[src/rtl/timer_entry_ctrl_if.sv]
// Keypad, counter-chain and status signals of the microwave timer entry controller.
// Latency: none; this file holds wiring only.
// Backpressure: none; every signal is a strobe or a level.
// master: the controller itself (takes keypad/timer_zero, drives digits and controls).
// slave : the surroundings (keypad drives strobes, counter chain reports timer_zero).
interface timer_entry_ctrl_if;
  logic       key_valid;   // one-cycle keypad strobe
  logic [3:0] key_digit;   // pressed digit, legal 0-9
  logic       start;       // one-cycle start/pause/resume strobe
  logic       cancel;      // one-cycle abort strobe
  logic       timer_zero;  // AND of the counter chain's zero outputs
  logic [3:0] min_ones;    // setpoint minutes digit
  logic [3:0] sec_tens;    // setpoint seconds-tens digit
  logic [3:0] sec_ones;    // setpoint seconds-ones digit
  logic       loadn;       // active-low load to the counter chain
  logic       enable;      // count enable to the counter chain
  logic       running;     // high while counting down
  logic       done;        // beeper
  logic       key_error;   // one-cycle pulse on a rejected event

  modport master (
    input  key_valid, key_digit, start, cancel, timer_zero,
    output min_ones, sec_tens, sec_ones, loadn, enable, running, done, key_error
  );

  modport slave (
    output key_valid, key_digit, start, cancel, timer_zero,
    input  min_ones, sec_tens, sec_ones, loadn, enable, running, done, key_error
  );
endinterface

[src/rtl/timer_entry_ctrl.sv]
// Keypad M:SS time entry plus load/run/pause/done control of a down-counter chain.
// Latency: one cycle from a sampled strobe to the updated digits/state; outputs registered.
// Backpressure: none; strobes are acted on or dropped in the cycle they arrive.
// Ports: clock, clear (async active-high reset), bus (timer_entry_ctrl_if.master):
//   keypad strobes and timer_zero in; setpoint digits, loadn, enable, running, done,
//   key_error out.
module timer_entry_ctrl #(
  parameter int BEEP_CYCLES = 4
) (
  input  logic               clock,
  input  logic               clear,
  timer_entry_ctrl_if.master bus
);

  // Beep counter runs 0..BEEP_CYCLES-1 while in DONE.
  localparam int BW = (BEEP_CYCLES < 2) ? 1 : $clog2(BEEP_CYCLES);
  localparam logic [BW-1:0] BEEP_LAST = BW'(BEEP_CYCLES - 1);

  typedef enum logic [2:0] {
    S_ENTRY,
    S_LOAD,
    S_RUN,
    S_PAUSE,
    S_DONE
  } state_t;

  state_t        state_q, state_d;
  logic [3:0]    min_q, min_d;
  logic [3:0]    tens_q, tens_d;
  logic [3:0]    ones_q, ones_d;
  logic [1:0]    cnt_q, cnt_d;
  logic [BW-1:0] beep_q, beep_d;
  logic          err_q, err_d;
  logic          wipe;
  logic          key_ok;
  logic          setpoint_zero;

  // A press is legal only while a further shift keeps seconds-tens at 0-5.
  assign key_ok        = (bus.key_digit <= 4'd9) && (cnt_q < 2'd3) && (ones_q <= 4'd5);
  assign setpoint_zero = (min_q == 4'd0) && (tens_q == 4'd0) && (ones_q == 4'd0);

  always_ff @(posedge clock or posedge clear) begin
    if (clear) begin
      state_q <= S_ENTRY;
      min_q   <= '0;
      tens_q  <= '0;
      ones_q  <= '0;
      cnt_q   <= '0;
      beep_q  <= '0;
      err_q   <= 1'b0;
    end else begin
      state_q <= state_d;
      min_q   <= min_d;
      tens_q  <= tens_d;
      ones_q  <= ones_d;
      cnt_q   <= cnt_d;
      beep_q  <= beep_d;
      err_q   <= err_d;
    end
  end

  always_comb begin
    state_d = state_q;
    min_d   = min_q;
    tens_d  = tens_q;
    ones_d  = ones_q;
    cnt_d   = cnt_q;
    beep_d  = beep_q;
    err_d   = 1'b0;
    wipe    = 1'b0;

    // Within each state the if-chain order encodes cancel > start > key_valid.
    case (state_q)
      S_ENTRY: begin
        if (bus.cancel) begin
          wipe = 1'b1;
        end else if (bus.start) begin
          if (setpoint_zero) err_d = 1'b1;
          else               state_d = S_LOAD;
        end else if (bus.key_valid) begin
          if (key_ok) begin
            min_d  = tens_q;
            tens_d = ones_q;
            ones_d = bus.key_digit;
            cnt_d  = cnt_q + 2'd1;
          end else begin
            err_d = 1'b1;
          end
        end
      end
      S_LOAD: state_d = S_RUN;
      S_RUN: begin
        // Completion outranks cancel so a finished cook always beeps.
        if (bus.timer_zero) begin
          state_d = S_DONE;
          beep_d  = '0;
        end else if (bus.cancel) begin
          state_d = S_ENTRY;
          wipe    = 1'b1;
        end else if (bus.start) begin
          state_d = S_PAUSE;
        end
      end
      S_PAUSE: begin
        if (bus.cancel) begin
          state_d = S_ENTRY;
          wipe    = 1'b1;
        end else if (bus.start) begin
          state_d = S_RUN;
        end
      end
      S_DONE: begin
        if (bus.cancel || (beep_q == BEEP_LAST)) begin
          state_d = S_ENTRY;
          wipe    = 1'b1;
        end else begin
          beep_d = beep_q + 1'b1;
        end
      end
      default: begin
        state_d = S_ENTRY;
        wipe    = 1'b1;
      end
    endcase

    if (wipe) begin
      min_d  = '0;
      tens_d = '0;
      ones_d = '0;
      cnt_d  = '0;
    end
  end

  assign bus.min_ones  = min_q;
  assign bus.sec_tens  = tens_q;
  assign bus.sec_ones  = ones_q;
  assign bus.loadn     = (state_q != S_LOAD);
  assign bus.enable    = (state_q == S_RUN);
  assign bus.running   = (state_q == S_RUN);
  assign bus.done      = (state_q == S_DONE);
  assign bus.key_error = err_q;

endmodule

[src/flat_wrapper.sv]
// flat-port wrapper written by rule: the top's interface ports become plain ports
module timer_entry_ctrl_flat 
#(
  parameter int BEEP_CYCLES = 4
)
  (clock, clear, bus_key_valid, bus_key_digit, bus_start, bus_cancel, bus_timer_zero, bus_min_ones, bus_sec_tens, bus_sec_ones, bus_loadn, bus_enable, bus_running, bus_done, bus_key_error);
  timer_entry_ctrl_if bus_i ();
  input  logic clock;
  input  logic clear;
  input wire logic [$bits(bus_i.key_valid)-1:0] bus_key_valid;
  input wire logic [$bits(bus_i.key_digit)-1:0] bus_key_digit;
  input wire logic [$bits(bus_i.start)-1:0] bus_start;
  input wire logic [$bits(bus_i.cancel)-1:0] bus_cancel;
  input wire logic [$bits(bus_i.timer_zero)-1:0] bus_timer_zero;
  output wire logic [$bits(bus_i.min_ones)-1:0] bus_min_ones;
  output wire logic [$bits(bus_i.sec_tens)-1:0] bus_sec_tens;
  output wire logic [$bits(bus_i.sec_ones)-1:0] bus_sec_ones;
  output wire logic [$bits(bus_i.loadn)-1:0] bus_loadn;
  output wire logic [$bits(bus_i.enable)-1:0] bus_enable;
  output wire logic [$bits(bus_i.running)-1:0] bus_running;
  output wire logic [$bits(bus_i.done)-1:0] bus_done;
  output wire logic [$bits(bus_i.key_error)-1:0] bus_key_error;
  assign bus_i.key_valid = bus_key_valid;
  assign bus_i.key_digit = bus_key_digit;
  assign bus_i.start = bus_start;
  assign bus_i.cancel = bus_cancel;
  assign bus_i.timer_zero = bus_timer_zero;
  assign bus_min_ones = bus_i.min_ones;
  assign bus_sec_tens = bus_i.sec_tens;
  assign bus_sec_ones = bus_i.sec_ones;
  assign bus_loadn = bus_i.loadn;
  assign bus_enable = bus_i.enable;
  assign bus_running = bus_i.running;
  assign bus_done = bus_i.done;
  assign bus_key_error = bus_i.key_error;
  timer_entry_ctrl #(.BEEP_CYCLES(BEEP_CYCLES)) u_core (.clock(clock), .clear(clear), .bus(bus_i));
endmodule
[config.mk]
export PLATFORM = asap7
export DESIGN_NAME = timer_entry_ctrl_flat
export DESIGN_NICKNAME = d
export VERILOG_FILES = /design/src/rtl/timer_entry_ctrl_if.sv /design/src/rtl/timer_entry_ctrl.sv /design/src/flat_wrapper.sv
export SDC_FILE = /design/constraint.sdc
export NUM_CORES = 1
export LEC_CHECK = 0
export BUFFER_PORTS_ARGS = -buffer_cell BUFx2_ASAP7_75t_R
export CORE_MARGIN = 1
export CORE_UTILIZATION = 48
export CORNER = TC
export DETAILED_ROUTE_END_ITERATION = 6
export PLACE_DENSITY = 0.76
export SLEW_MARGIN = 20
export SYNTH_ARGS = -nofsm -noshare
export SYNTH_HDL_FRONTEND = slang
export SYNTH_SLANG_ARGS = --single-unit
[constraint.sdc]
# times in ps, capacitances in fF
create_clock -name clock -period 230 [get_ports clock]
set_input_delay 46 -clock clock [delete_from_list [all_inputs] [get_ports clock]]
set_output_delay 46 -clock clock [all_outputs]
set_load 5 [all_outputs]
Yosys cells after proc, flatten, opt, wreduce, memory -nomap -nowiden
Index checks and enable logic that the tools add are counted.
{"block": "totals", "input_bits": 10, "ff_bits": 20, "out_inout_bits": 17, "ram_bits": 0, "latchBits": 0, "mem_count": 0, "rom_bits": 0}
{"block": "op_classes", "n_addsub": 2, "n_lt_le_gt_ge": 3, "mux": 47, "n_reduce_logical": 17, "bitwise": 0, "mul": 0, "n_shift": 0, "n_eq_ne": 16, "n_div": 0}
{"op": "4-bit two-way mux", "count": 18}
{"op": "3-bit two-way mux", "count": 9}
{"op": "2-bit two-way mux", "count": 8}
{"op": "3-bit one-hot mux with 5 select lines", "count": 1}
{"op": "4-bit zero test", "count": 3}
{"op": "2-bit inequality test (second input constant)", "count": 5}
{"op": "1-bit two-way mux", "count": 9}
{"op": "2-bit nonzero test", "count": 4}
{"op": "3-bit by 2-bit == test with 1-bit output (second input constant)", "count": 2}
{"op": "2-bit by 1-bit inequality test with 1-bit output (second input constant)", "count": 3}
{"op": "6-bit AND reduction", "count": 1}
{"op": "5-bit AND reduction", "count": 1}
{"op": "2-bit by 1-bit adder with 2-bit output (second input constant)", "count": 2}
{"op": "4-bit by 3-bit <= comparator with 1-bit output (second input constant)", "count": 1}
{"op": "4-bit <= comparator (second input constant)", "count": 1}
{"op": "1-bit logical AND", "count": 4}
{"op": "4-bit inequality test (second input constant)", "count": 1}
{"op": "1-bit one-hot mux with 4 select lines", "count": 1}
{"op": "2-bit one-hot mux with 2 select lines", "count": 1}
{"op": "3-bit by 1-bit == test with 1-bit output (second input constant)", "count": 1}
{"op": "3-bit == test (second input constant)", "count": 1}
{"op": "3-bit zero test", "count": 1}
{"op": "3-bit by 1-bit inequality test with 1-bit output (second input constant)", "count": 1}
{"op": "3-bit inequality test (second input constant)", "count": 1}
{"op": "other kinds (5)", "count": 5}

Longest topological paths before layout
Gate-level depths: netlist of run 1.
{"block": "logic_depth", "depth_word": 9, "ltp_mapped": 7, "ltp_nobuf": 5}

Worst setup path after synthesis of run 1
Ideal clock, no wire load.
{"block": "synth_timing", "kind": "reg-to-reg", "startpoint": "register u_core.state_q[1]", "endpoint": "register u_core.ones_q[2], in the netlist u_core.bus.sec_ones[2]", "path_buffers": 2, "period_less_slack_ps": 245.4, "setup_ps": 22.5, "t_required_ps": 207.5, "t_arrival_ps": 222.9, "path_stages_with_launch": 8, "path_slack_ps": -15.4, "path_cell_list": "DFFASRHQNx1 BUFx6f INVx1 AND3x1 OA21x2 OA21x2 BUFx6f AO32x1"}
{"block": "synth_via", "elab_chain_len": 5}
{"item": "start, declared", "line": "timer_entry_ctrl.sv:27", "rtl": "state_t state_q, state_d;"}
{"item": "start signal, assigned", "line": "timer_entry_ctrl.sv:52", "rtl": "state_q <= state_d;"}
{"item": "3-bit by 2-bit == test with 1-bit output / 3-bit zero test (equally long branches)", "line": "timer_entry_ctrl.sv:73", "rtl": "case (state_q)"}
{"item": "2-bit OR reduction (no line)"}
{"item": "1-bit one-hot mux with 4 select lines", "line": "timer_entry_ctrl.sv:73"}
{"item": "2-bit by 1-bit inequality test with 1-bit output (no line) / 2-bit nonzero test (equally long branches)"}
{"item": "5-bit AND reduction (no line)"}
{"item": "end signal, assigned", "line": "timer_entry_ctrl.sv:55", "rtl": "ones_q <= ones_d;"}
{"item": "end, declared", "line": "timer_entry_ctrl.sv:30", "rtl": "logic [3:0] ones_q, ones_d;"}
Several ways; a longest one is shown, not always the timed one.
A chain may end at the register's enable or synchronous reset.

Worst setup path after layout of run 1
{"block": "layout_timing", "startpoint": "register u_core.state_q[1]", "endpoint": "output bus_loadn"}
{"block": "layout_via", "elab_chain_len": 1}
{"item": "3-bit by 1-bit inequality test with 1-bit output", "line": "timer_entry_ctrl.sv:137", "rtl": "assign bus.loadn = (state_q != S_LOAD);"}
{"item": "end, declared", "line": "flat_wrapper.sv:18", "rtl": "output wire logic [$bits(bus_i.loadn)-1:0] bus_loadn;"}
Every way passes these cells.

==> results of run 1 <==
worst max-delay path, cell delays in order (launching register included):
cell	delay [ps]
DFFASRHQNx1	67
BUFx3	25
INVx3	8
BUFx6f	16
OR3x1	28
BUFx3	24
report_power, final:
group	switching [mW]	total (mW)	internal, mW	leakage [nW]
sequential	0.00892	0.0975	0.0886	2.91
combinational	0.129	0.285	0.156	17.2
clock	0.0341	0.0495	0.0154	0.281
sequential cells by signal, summed over array words and instances (netlist names):
register,cells
u_core.bus.sec_ones,4
u_core.state_q,3
u_core.bus.key_error,1
u_core.cnt_q,2
u_core.bus.sec_tens,4
u_core.bus.min_ones,4
u_core.beep_q,2
repair_timing:
action                                 CTS  global route
setup buffers                            9             2
cloned                                   2             0
pin swaps                               20             4
endpoints found under the hold margin    0             0
setup endpoints to repair               20            24
gates resized for setup                 22             9
final cells by class:
class	instances	area share [%]
clock buffer	3	0.9476
clock inverter	1	0.3159
inverter	21	4.359
multi-input combinational	59	28.11
sequential	20	32.85
tap	40	5.054
tie	20	3.790
timing repair buffer	61	24.57
placed cells by master, fill, tap and decap left out, drive strengths merged:
master and n:
NOR2 4, AO21 6, DFFASRHQN 20, BUF 64, TIEHI 20, AOI21 1, NAND2 5, AO32 11
INV 22, OR3 1, AND2 2, OR4 1, AND5 1, OAI21 2, AND3 8, OR2 1
AO221 1, AND4 4, OA21 8, OA211 3
through the flow:
stage / hold WS (ps) / instances / TNS [ps] / util (%) / worst slack (ps)
final: 13.68 / 225 / -361.6 / 76.84 / -32.99
after global routing: 11.56 / 225 / -499.0 / 76.84 / -40.68
after CTS: 11.37 / 223 / -268.4 / 74.71 / -30.66
after detailed placement: 70.48 / 208 / -171.7 / 68.30 / -14.87
after global placement: 69.22 / 208 / -106.7 / 68.30 / -9.026
after floorplan: 42.20 / 126 / -79.15 / - / -8.841
synthesized netlist by cell type (all sizes together):
| library cell | instances | area share (%) |
|---|---|---|
| INV | 21 | 6.0 |
| TIEHI | 1 | 0.29 |
| AO21 | 6 | 3.5 |
| NOR2 | 4 | 2.3 |
| AOI21 | 1 | 0.77 |
| OR3 | 1 | 0.58 |
| BUF | 7 | 4.5 |
| OR4 | 1 | 0.67 |
| AND5 | 1 | 0.77 |
| AO32 | 11 | 8.4 |
| OA211 | 3 | 2.3 |
| AND4 | 4 | 2.8 |
| AO221 | 1 | 1.1 |
| DFFASRHQN | 20 | 50 |
| AND2 | 2 | 1.2 |
| OR2 | 1 | 0.58 |
| OA21 | 7 | 4.7 |
| OAI21 | 2 | 1.5 |
| NAND2 | 5 | 2.9 |
| AND3 | 8 | 5.4 |
cell families after synthesis:
family / count (synthesis) / synth area share, %
buffers and inverters: 28 / 10.55
AOI/OAI and AO/OA: 31 / 22.24
other: 1 / 0.2876
and+or+nand+nor: 27 / 17.07
DFF: 20 / 49.86
per-layer routing:
layer  up-vias  global-route usage [%]  share of wire (%)
M5           0                   3.175                4.1
M1         509                       -                  -
M7           -                       0                  0
M3         118                   16.94                 51
M4          20                   1.837                 12
M6           0                       0                  0
M2         743                   17.67                 33
final timing paths:
check,from,to,slack [ps],depth (start not counted)
setup / recovery,u_core.state_q[1]$_DFFE_PP0P_,bus_loadn,-33,5
hold / removal,bus_key_digit[0],u_core.bus.sec_ones[0]$_DFFE_PP0P_,14,2
setup reg to reg,u_core.state_q[0]$_DFFE_PP0P_,u_core.cnt_q[0]$_DFFE_PP0P_,-20,6
hold reg to reg,u_core.beep_q[1]$_DFFE_PP0P_,u_core.beep_q[1]$_DFFE_PP0P_,68,2
max in group asynchronous,clear,u_core.state_q[1]$_DFFE_PP0P_,165,2
min in group asynchronous,clear,u_core.bus.sec_ones[0]$_DFFE_PP0P_,33,2
==> results.toml, run 1 <==
[detailed_routing]
wl_um = 386
dr_wl_m3_um = 195
wl_per_cell_um = 1.716
firstDrtPassIters = 4
viasPerCell = 6.178
drcViolationCount = 0
wl_m4_um = 46
dr.first_iter.drc_count = 25
ant_nets = 0
routed-via-count = 1390
wl_m2_um = 127

[outcome]
violations = "setup timing"
status = "finished, violations left"

[timing]
hold_viol = 0
min_period_over_period_pct = 114.3
finalWorstSetupSlack_ps = -32.99
max-slew-margin-rel_pct = 47.08
setup-violations-final = 19
final.setup_skew_ps = 4.788
fmax_mhz = 3802
maxSlewViolCount = 0
rsz0062_at_grt = "yes"
finalCriticalPeriod_ps = 263.0
worst_slew_pin_slew_ps = 169.4

[floorplan]
io_pins = 27
die_y_um = 7.628
die_area_um2 = 58.19
die_x_um = 7.628
std_cell_rows = 20
coreArea_um2 = 30.03
start_util_pct = 50.63

[global_routing]
grt_pass1_vias = 1294
grt_overflow = 0
grt_max_degree = 21
globalRouteTotalUtil_pct = 8.107
grt_pass1_wl_um = 599

[logic_synthesis]
ys_ff_latch = 20
syn-mean-instance-area_um2 = 0.1421
netlist_area_um2 = 15.21
synth_cell_types = 24
netlist_instances = 107
yosys_warnings = 1
yosysSeqAreaShare_pct = 49.86

[setup_path]
critical_path_peak_fanout = 2
endpoint_kind = "primary output"
required_ps = 184
crit_type = "reg2out"
critPathArrivalTime_ps = 217
startpoint_type = "flop"

[clock_tree]
clkSlewWorstSetupHoldPaths_ps = 38
tritoncts = "done"
cts_root_buffer = "BUFx2"
hold_buffers = 0
h-tree-depth = 1
insertion_delay_ps = 49
cts_buffer_depth = 2
clock_sinks = 20
cts_buffers = 3

[finish]
final_area_um2 = 23.08
drive_above_1_share_pct = 49.19
n_antenna_cell = 0
num-nets-final = 196
fillers = 146
regArea_um2 = 7.582
syn_to_final_growth_pct = 51.77
multi_input_area_um2 = 6.488

[placement]
dpl-instance-area_um2 = 20.51
place.gp.congestion = 0.4831
io_buffers = 26
dp.final_hpwl_um = 245.5

[job]
maxCapViolCount = 0

[power]
power_leakage_nw = 20.34
power_mw = 0.4316
peakVddDrop_uv = 13970
p_per_area_nw_per_um2 = 18700

[hold_path]
hold_class = "in2reg"
No activity file was read; power rests on OpenSTA's default activity.
==> inputs of run 2 (changes only) <==
--- a/config.mk
+++ b/config.mk
@@ -5,12 +5,15 @@
 export SDC_FILE = /design/constraint.sdc
 export NUM_CORES = 1
 export LEC_CHECK = 0
+export ABC_AREA = 1
 export BUFFER_PORTS_ARGS = -buffer_cell BUFx2_ASAP7_75t_R
+export CELL_PAD_IN_SITES_DETAIL_PLACEMENT = 0
+export CELL_PAD_IN_SITES_GLOBAL_PLACEMENT = 2
 export CORE_MARGIN = 1
-export CORE_UTILIZATION = 48
+export CORE_UTILIZATION = 32
 export CORNER = TC
 export DETAILED_ROUTE_END_ITERATION = 6
-export PLACE_DENSITY = 0.76
+export PLACE_DENSITY_LB_ADDON = 0.1
 export SLEW_MARGIN = 20
 export SYNTH_ARGS = -nofsm -noshare
 export SYNTH_HDL_FRONTEND = slang
==> run 2 against run 1 <==
Effect of this change: the flow still finishes with violations (setup timing); count of clock-buffer cells in the layout up 1; setup slack worse by 2.0 ps; core utilization down 26 points; sequential share of layout area down 4.8 points; largest cell class is now multi-input gates; largest power group unchanged.
==> results.toml, run 2 <==
[global_routing]
globalRouteTotalUtil_pct = 5.366
grt_overflow = 0
grt_max_degree = 21
grt_pass1_wl_um = 597
grt_pass1_vias = 1393

[timing]
setup-violations-final = 21
finalCriticalPeriod_ps = 265.0
hold_viol = 0
final.setup_skew_ps = 3.859
rsz0062_at_grt = "yes"
max-slew-margin-rel_pct = 79.76
maxSlewViolCount = 0
min_period_over_period_pct = 115.2
fmax_mhz = 3774
worst_slew_pin_slew_ps = 64.76
fin_tns_setup_ps = -551.3
finalWorstSetupSlack_ps = -34.96

[placement]
io_buffers = 26
place.gp.congestion = 0.5332
dpl-instance-area_um2 = 23.97
dp.final_hpwl_um = 277.8

[setup_path]
endpoint_kind = "primary output"
crit_type = "reg2out"
required_ps = 184
startpoint_type = "flop"
critical_path_peak_fanout = 3
critPathArrivalTime_ps = 219

[detailed_routing]
routed-via-count = 1384
dr.first_iter.drc_count = 2
firstDrtPassIters = 2
ant_nets = 0
viasPerCell = 5.070
wl_per_cell_um = 1.333
wl_um = 364
drcViolationCount = 0

[logic_synthesis]
netlist_instances = 126
yosys.area_share.simple_pct = 24.21
synth_xor_area_share_pct = 0.9121
synth.largest_area_cell = "DFFASRHQNx1"
synth_cell_types = 27
synthTopCellsByArea = "DFFASRHQNx1 (43%), OAI22x1 (8.3%), INVx1 (7.5%)"
netlist_area_um2 = 17.58
synthAdderAreaFrac_pct = 0
yosysMostFrequentCell = "INVx1"
ys_ff_latch = 20
synth_comb_area_leader = "simple AND/OR/NAND/NOR gates"
synth_flop_cell = "DFFASRHQNx1"
synth_common_cells = "INVx1 (30), DFFASRHQNx1 (20), OAI22x1 (10)"
synth_top_area_share_pct = 43.12
synth-compound-area-share_pct = 21.97
syn-mean-instance-area_um2 = 0.1395
synthArstFlopShare_pct = 100.0
yosysSeqAreaShare_pct = 43.12
yosys_warnings = 1

[floorplan]
std_cell_rows = 27
die_x_um = 9.412
die_y_um = 9.412
coreArea_um2 = 53.54
io_pins = 27
start_util_pct = 32.84
die_area_um2 = 88.59

[clock_tree]
tritoncts = "done"
h-tree-depth = 1
cts_buffer_depth = 2
cts_root_buffer = "BUFx2"
clkSlewWorstSetupHoldPaths_ps = 36
cts_buffers = 3
clock_sinks = 20
insertion_delay_ps = 47

[finish]
mostFrequentLayoutCell = "BUFx3"
n_antenna_cell = 0
num-nets-final = 230
drive_above_1_share_pct = 46.12
final_area_um2 = 27.06
final_cell_mix = "BUFx3 (45), INVx1 (27), BUFx2 (20), DFFASRHQNx1 (20), TIEHIx1 (20)"
syn_to_final_growth_pct = 53.90
fillers = 322
final_util_pct = 50.54

[outcome]
status = "finished, violations left"
violations = "setup timing"

[power]
power_mw = 0.5634
peakVddDrop_uv = 3614
power_leakage_nw = 24.59
p_per_area_nw_per_um2 = 20820

[job]
maxCapViolCount = 0

[hold_path]
hold_class = "in2reg"
-- run 2: through the flow --
step | setup WS, ps | instances | hold WS [ps]
6_report | -34.96 | 273 | 6.583
3_5_place_dp | -17.75 | 248 | 61.00
2_1_floorplan | -36.02 | 145 | 43.44
5_1_grt | -42.06 | 273 | 3.611
4_1_cts | -35.73 | 264 | 5.217
3_3_place_gp | -15.38 | 248 | 61.48
-- run 2: logic make-up (layout without fill, tap and decap cells) --
group / after synthesis / count (layout)
and+or+nand+nor: 39 / 40
buffers and inverters: 34 / 107
other: 1 / 20
xor gates and xnor gates: 1 / 1
DFF: 20 / 20
AOI/OAI and AO/OA: 31 / 31
-- run 2: worst paths after layout --
path | start | endpoint | slack [ps] | depth (start not counted)
setup / recovery | u_core.state_q[0]$_DFFE_PP0P_ | bus_done | -35 | 5
setup reg to reg | u_core.state_q[0]$_DFFE_PP0P_ | u_core.bus.sec_tens[0]$_DFFE_PP0P_ | -31 | 8
min in group asynchronous | clear | u_core.beep_q[1]$_DFFE_PP0P_ | 18 | 3
hold / removal | bus_timer_zero | u_core.beep_q[1]$_DFFE_PP0P_ | 7 | 2
hold reg to reg | u_core.bus.min_ones[2]$_DFFE_PP0P_ | u_core.bus.min_ones[2]$_DFFE_PP0P_ | 59 | 1
max in group asynchronous | clear | u_core.cnt_q[0]$_DFFE_PP0P_ | 188 | 3
-- run 2: layout make-up --
type,count,area [um^2],share of cell area (%)
multi-input cells,72,8.602,31.79
repair buffers,72,6.605,24.41
inverters,31,1.429,5.280
clock buffers,4,0.3937,1.455
flip-flops and latches,20,7.582,28.02
well taps,54,1.575,5.819
tie cells,20,0.8748,3.233
-- run 2: per-layer routing --
| metal | routed length (um) | GRT usage [%] | vias up |
|---|---|---|---|
| M7 | 0 | 0 | - |
| M6 | 0 | 0 | 0 |
| M5 | 12 | 1.850 | 0 |
| M4 | 17 | 1.677 | 18 |
| M3 | 196 | 11.83 | 38 |
| M2 | 138 | 10.52 | 763 |
| M1 | - | - | 565 |
-- run 2: what timing repair did --
item	CTS	global route
gates resized for setup	20	8
cloned	1	0
pin swaps	7	4
setup buffers	11	10
hold buffers	0	0
setup endpoints to repair	20	28
-- run 2: where the power goes --
group / leakage, nW / internal (mW) / switching [mW] / total [mW]
registers: 2.96 / 0.0987 / 0.0172 / 0.116
clock network: 0.443 / 0.0281 / 0.0329 / 0.0609
logic: 21.2 / 0.188 / 0.198 / 0.386
-- run 2: critical path, cell delays in order (launching register included) --
cell,delay [ps]
DFFASRHQNx1,83
NAND2x2,21
BUFx6f,20
NOR2x2,9
BUFx3,19
BUFx6f,18
==> inputs of run 3 (changes only) <==
--- a/config.mk
+++ b/config.mk
@@ -5,12 +5,11 @@
 export SDC_FILE = /design/constraint.sdc
 export NUM_CORES = 1
 export LEC_CHECK = 0
-export ABC_AREA = 1
 export BUFFER_PORTS_ARGS = -buffer_cell BUFx2_ASAP7_75t_R
 export CELL_PAD_IN_SITES_DETAIL_PLACEMENT = 0
 export CELL_PAD_IN_SITES_GLOBAL_PLACEMENT = 2
 export CORE_MARGIN = 1
-export CORE_UTILIZATION = 32
+export CORE_UTILIZATION = 31
 export CORNER = TC
 export DETAILED_ROUTE_END_ITERATION = 6
 export PLACE_DENSITY_LB_ADDON = 0.1
==> run 3 against run 2 <==
Effect of this change: the run still ends with setup timing unresolved; count of clock-buffer cells in the layout decreased by 1; first-iteration DRC count increased to 8.0 times the previous value; sequential power decreased by 15%; routed wire length decreased by 1.9%; maximum frequency increased by 1.4%; critical path type unchanged; largest cell class is now flip-flops and latches; largest power group unchanged.
==> results.toml, run 3 (same netlist as run 1, synthesis figures left out) <==
[hold_path]
hold_class = "in2reg"
min_to = "u_core.beep_q[1]$_DFFE_PP0P_"
whs_path_depth = 2
hp-start = "bus_timer_zero"

[setup_path]
critical_path_peak_fanout = 4
cpMaxStageDelayCell = "DFFASRHQNx1"
cpMostUsedCell = "BUFx6f"
startpoint_type = "flop"
reg2reg_depth = 6
critPathArrivalTime_ps = 215
path_buf_inv = 4
max_stage_delay_ps = 71
regToRegSetupSlack_ps = -18
crit_type = "reg2out"
required_ps = 184
crit_family = "flip-flops"
crit_chain = "BUFx6f, INVx4, BUFx6f, AND3x4, BUFx6f"
rr_startpoint = "u_core.state_q[1]$_DFFE_PP0P_"
endpoint_kind = "primary output"
r2r-end = "u_core.state_q[0]$_DFFE_PP0P_"

[detailed_routing]
dr.first_iter.drc_count = 16
wl_um = 357
viasPerCell = 5.511
routed-via-count = 1273
wl_m2_um = 149
firstDrtPassIters = 3
drcViolationCount = 0
wl_per_cell_um = 1.545
ant_nets = 0
wl_m4_um = 27
dr_wl_m3_um = 171

[clock_tree]
clkSlewWorstSetupHoldPaths_ps = 36
cts_root_buffer = "BUFx2"
hold_buffers = 0
clock_sinks = 20
cts_buffers = 3
h-tree-depth = 1
cts_buffer_depth = 2
tritoncts = "done"
insertion_delay_ps = 48

[finish]
final_util_pct = 48.37
syn_to_final_growth_pct = 49.57
num-nets-final = 192
n_antenna_cell = 0
final_area_um2 = 22.74
final_cell_mix = "BUFx3 (30), BUFx2 (23), DFFASRHQNx1 (20), TIEHIx1 (20), INVx1 (17)"
drive_above_1_share_pct = 46.96
mostFrequentLayoutCell = "BUFx3"

[job]
maxCapViolCount = 0

[placement]
io_buffers = 26
dpl-instance-area_um2 = 20.69
place.gp.congestion = 0.4959
dp.final_hpwl_um = 254.2

[timing]
worst_slew_pin_slew_ps = 176.3
hold_viol = 0
finalCriticalPeriod_ps = 261.3
setup-violations-final = 21
rsz0062_at_grt = "yes"
final.setup_skew_ps = 5.113
max-slew-margin-rel_pct = 44.90
maxSlewViolCount = 0
finalWorstSetupSlack_ps = -31.33
fmax_mhz = 3827
min_period_over_period_pct = 113.6

[power]
p_per_area_nw_per_um2 = 17860
power_leakage_nw = 19.22
peakVddDrop_uv = 2645

[global_routing]
grt_pass1_vias = 1266
grt_max_degree = 21
grt_pass1_wl_um = 562
grt_use_m4_pct = 2.031
grt-busiest-layer = "M2"
grt_overflow = 0
use_m3_pct = 10.87
globalRouteTotalUtil_pct = 5.580
use_m2_pct = 12.71

[floorplan]
die_x_um = 9.003
die_y_um = 9.003
std_cell_rows = 25
start_util_pct = 32.34
coreArea_um2 = 47.02
die_area_um2 = 81.05
io_pins = 27

[outcome]
status = "finished, violations left"
violations = "setup timing"
run 3: changes by cell type in the layout (fill, tap and decap cells not counted), moves of 4 or more:
| cell | before | now |
|---|---|---|
| INVx1 | 27 | 17 |
| NAND2x2 | 7 | 1 |
| BUFx3 | 45 | 30 |
| AO21x1 | 1 | 6 |
| NAND2x1 | 8 | 4 |
| OAI21x1 | 9 | 2 |
| OAI22x1 | 10 | 0 |
| AOI21x1 | 5 | 1 |
| OA21x2 | 3 | 8 |
| NAND3x1 | 4 | 0 |
| AO32x1 | 0 | 11 |
run 3: area by class of cell:
type	count	area [um^2]
Clock buffer	3	0.2187
Clock inverter	1	0.07290
Fill cell	275	24.28
Inverter	21	1.006
Multi-Input combinational cell	59	6.430
Sequential cell	20	7.582
Tap cell	50	1.458
Tie cell	20	0.8748
Timing Repair Buffer	57	5.103
run 3: how the worst max path moves through the flow:
stage	startpoint	end	slack [ps]	depth (start not counted)
3_5_place_dp	u_core.state_q[1]$_DFFE_PP0P_	u_core.bus.sec_tens[2]$_DFFE_PP0P_	-15	6
3_3_place_gp	u_core.state_q[1]$_DFFE_PP0P_	u_core.bus.min_ones[2]$_DFFE_PP0P_	-13	6
6_report	u_core.state_q[1]$_DFFE_PP0P_	bus_running	-31	5
4_1_cts	u_core.state_q[1]$_DFFE_PP0P_	bus_enable	-33	5
5_1_grt	u_core.state_q[1]$_DFFE_PP0P_	bus_enable	-38	5
2_1_floorplan	u_core.beep_q[0]$_DFFE_PP0P_	u_core.state_q[0]$_DFFE_PP0P_	-9	5
run 3: power by group:
group          leakage [nW]  internal (mW)  total [mW]  switching (mW)
logic                  16.0          0.141       0.258           0.117
registers              2.91         0.0886      0.0981         0.00954
clock network         0.281         0.0154      0.0499          0.0345
total                  19.2          0.245       0.406           0.162
run 3: through the flow:
stage	power, mW	setup WS, ps	TNS [ps]	hold WS [ps]	cells
after floorplan	0.2549	-8.841	-79.15	42.20	126
after global placement	0.3137	-13.25	-162.0	69.62	216
after detailed placement	0.3141	-15.30	-192.6	70.94	216
after CTS	0.3984	-33.25	-281.4	10.89	227
after global routing	0.4218	-37.62	-398.0	11.64	231
final	0.4063	-31.33	-265.8	13.15	231
run 3: routing by layer:
metal,vias to the layer above,part of all wire [%]
M3,52,48
M6,0,0
M5,0,2.5
M4,16,7.6
M7,-,0
M1,501,-
M2,704,42
run 3: what timing repair did:
item / CTS / global route
pin swaps: 19 / 1
gates resized for setup: 19 / 5
cloned: 2 / 0
setup buffers: 5 / 4
setup endpoints to repair: 21 / 25
run 3: worst reg2reg max path: stages (launching register included):
cell         delay, ps
DFFASRHQNx1         71
BUFx6f              25
BUFx3               22
AND5x2              30
AO221x2             37
OR4x1               36
NAND2x1             14
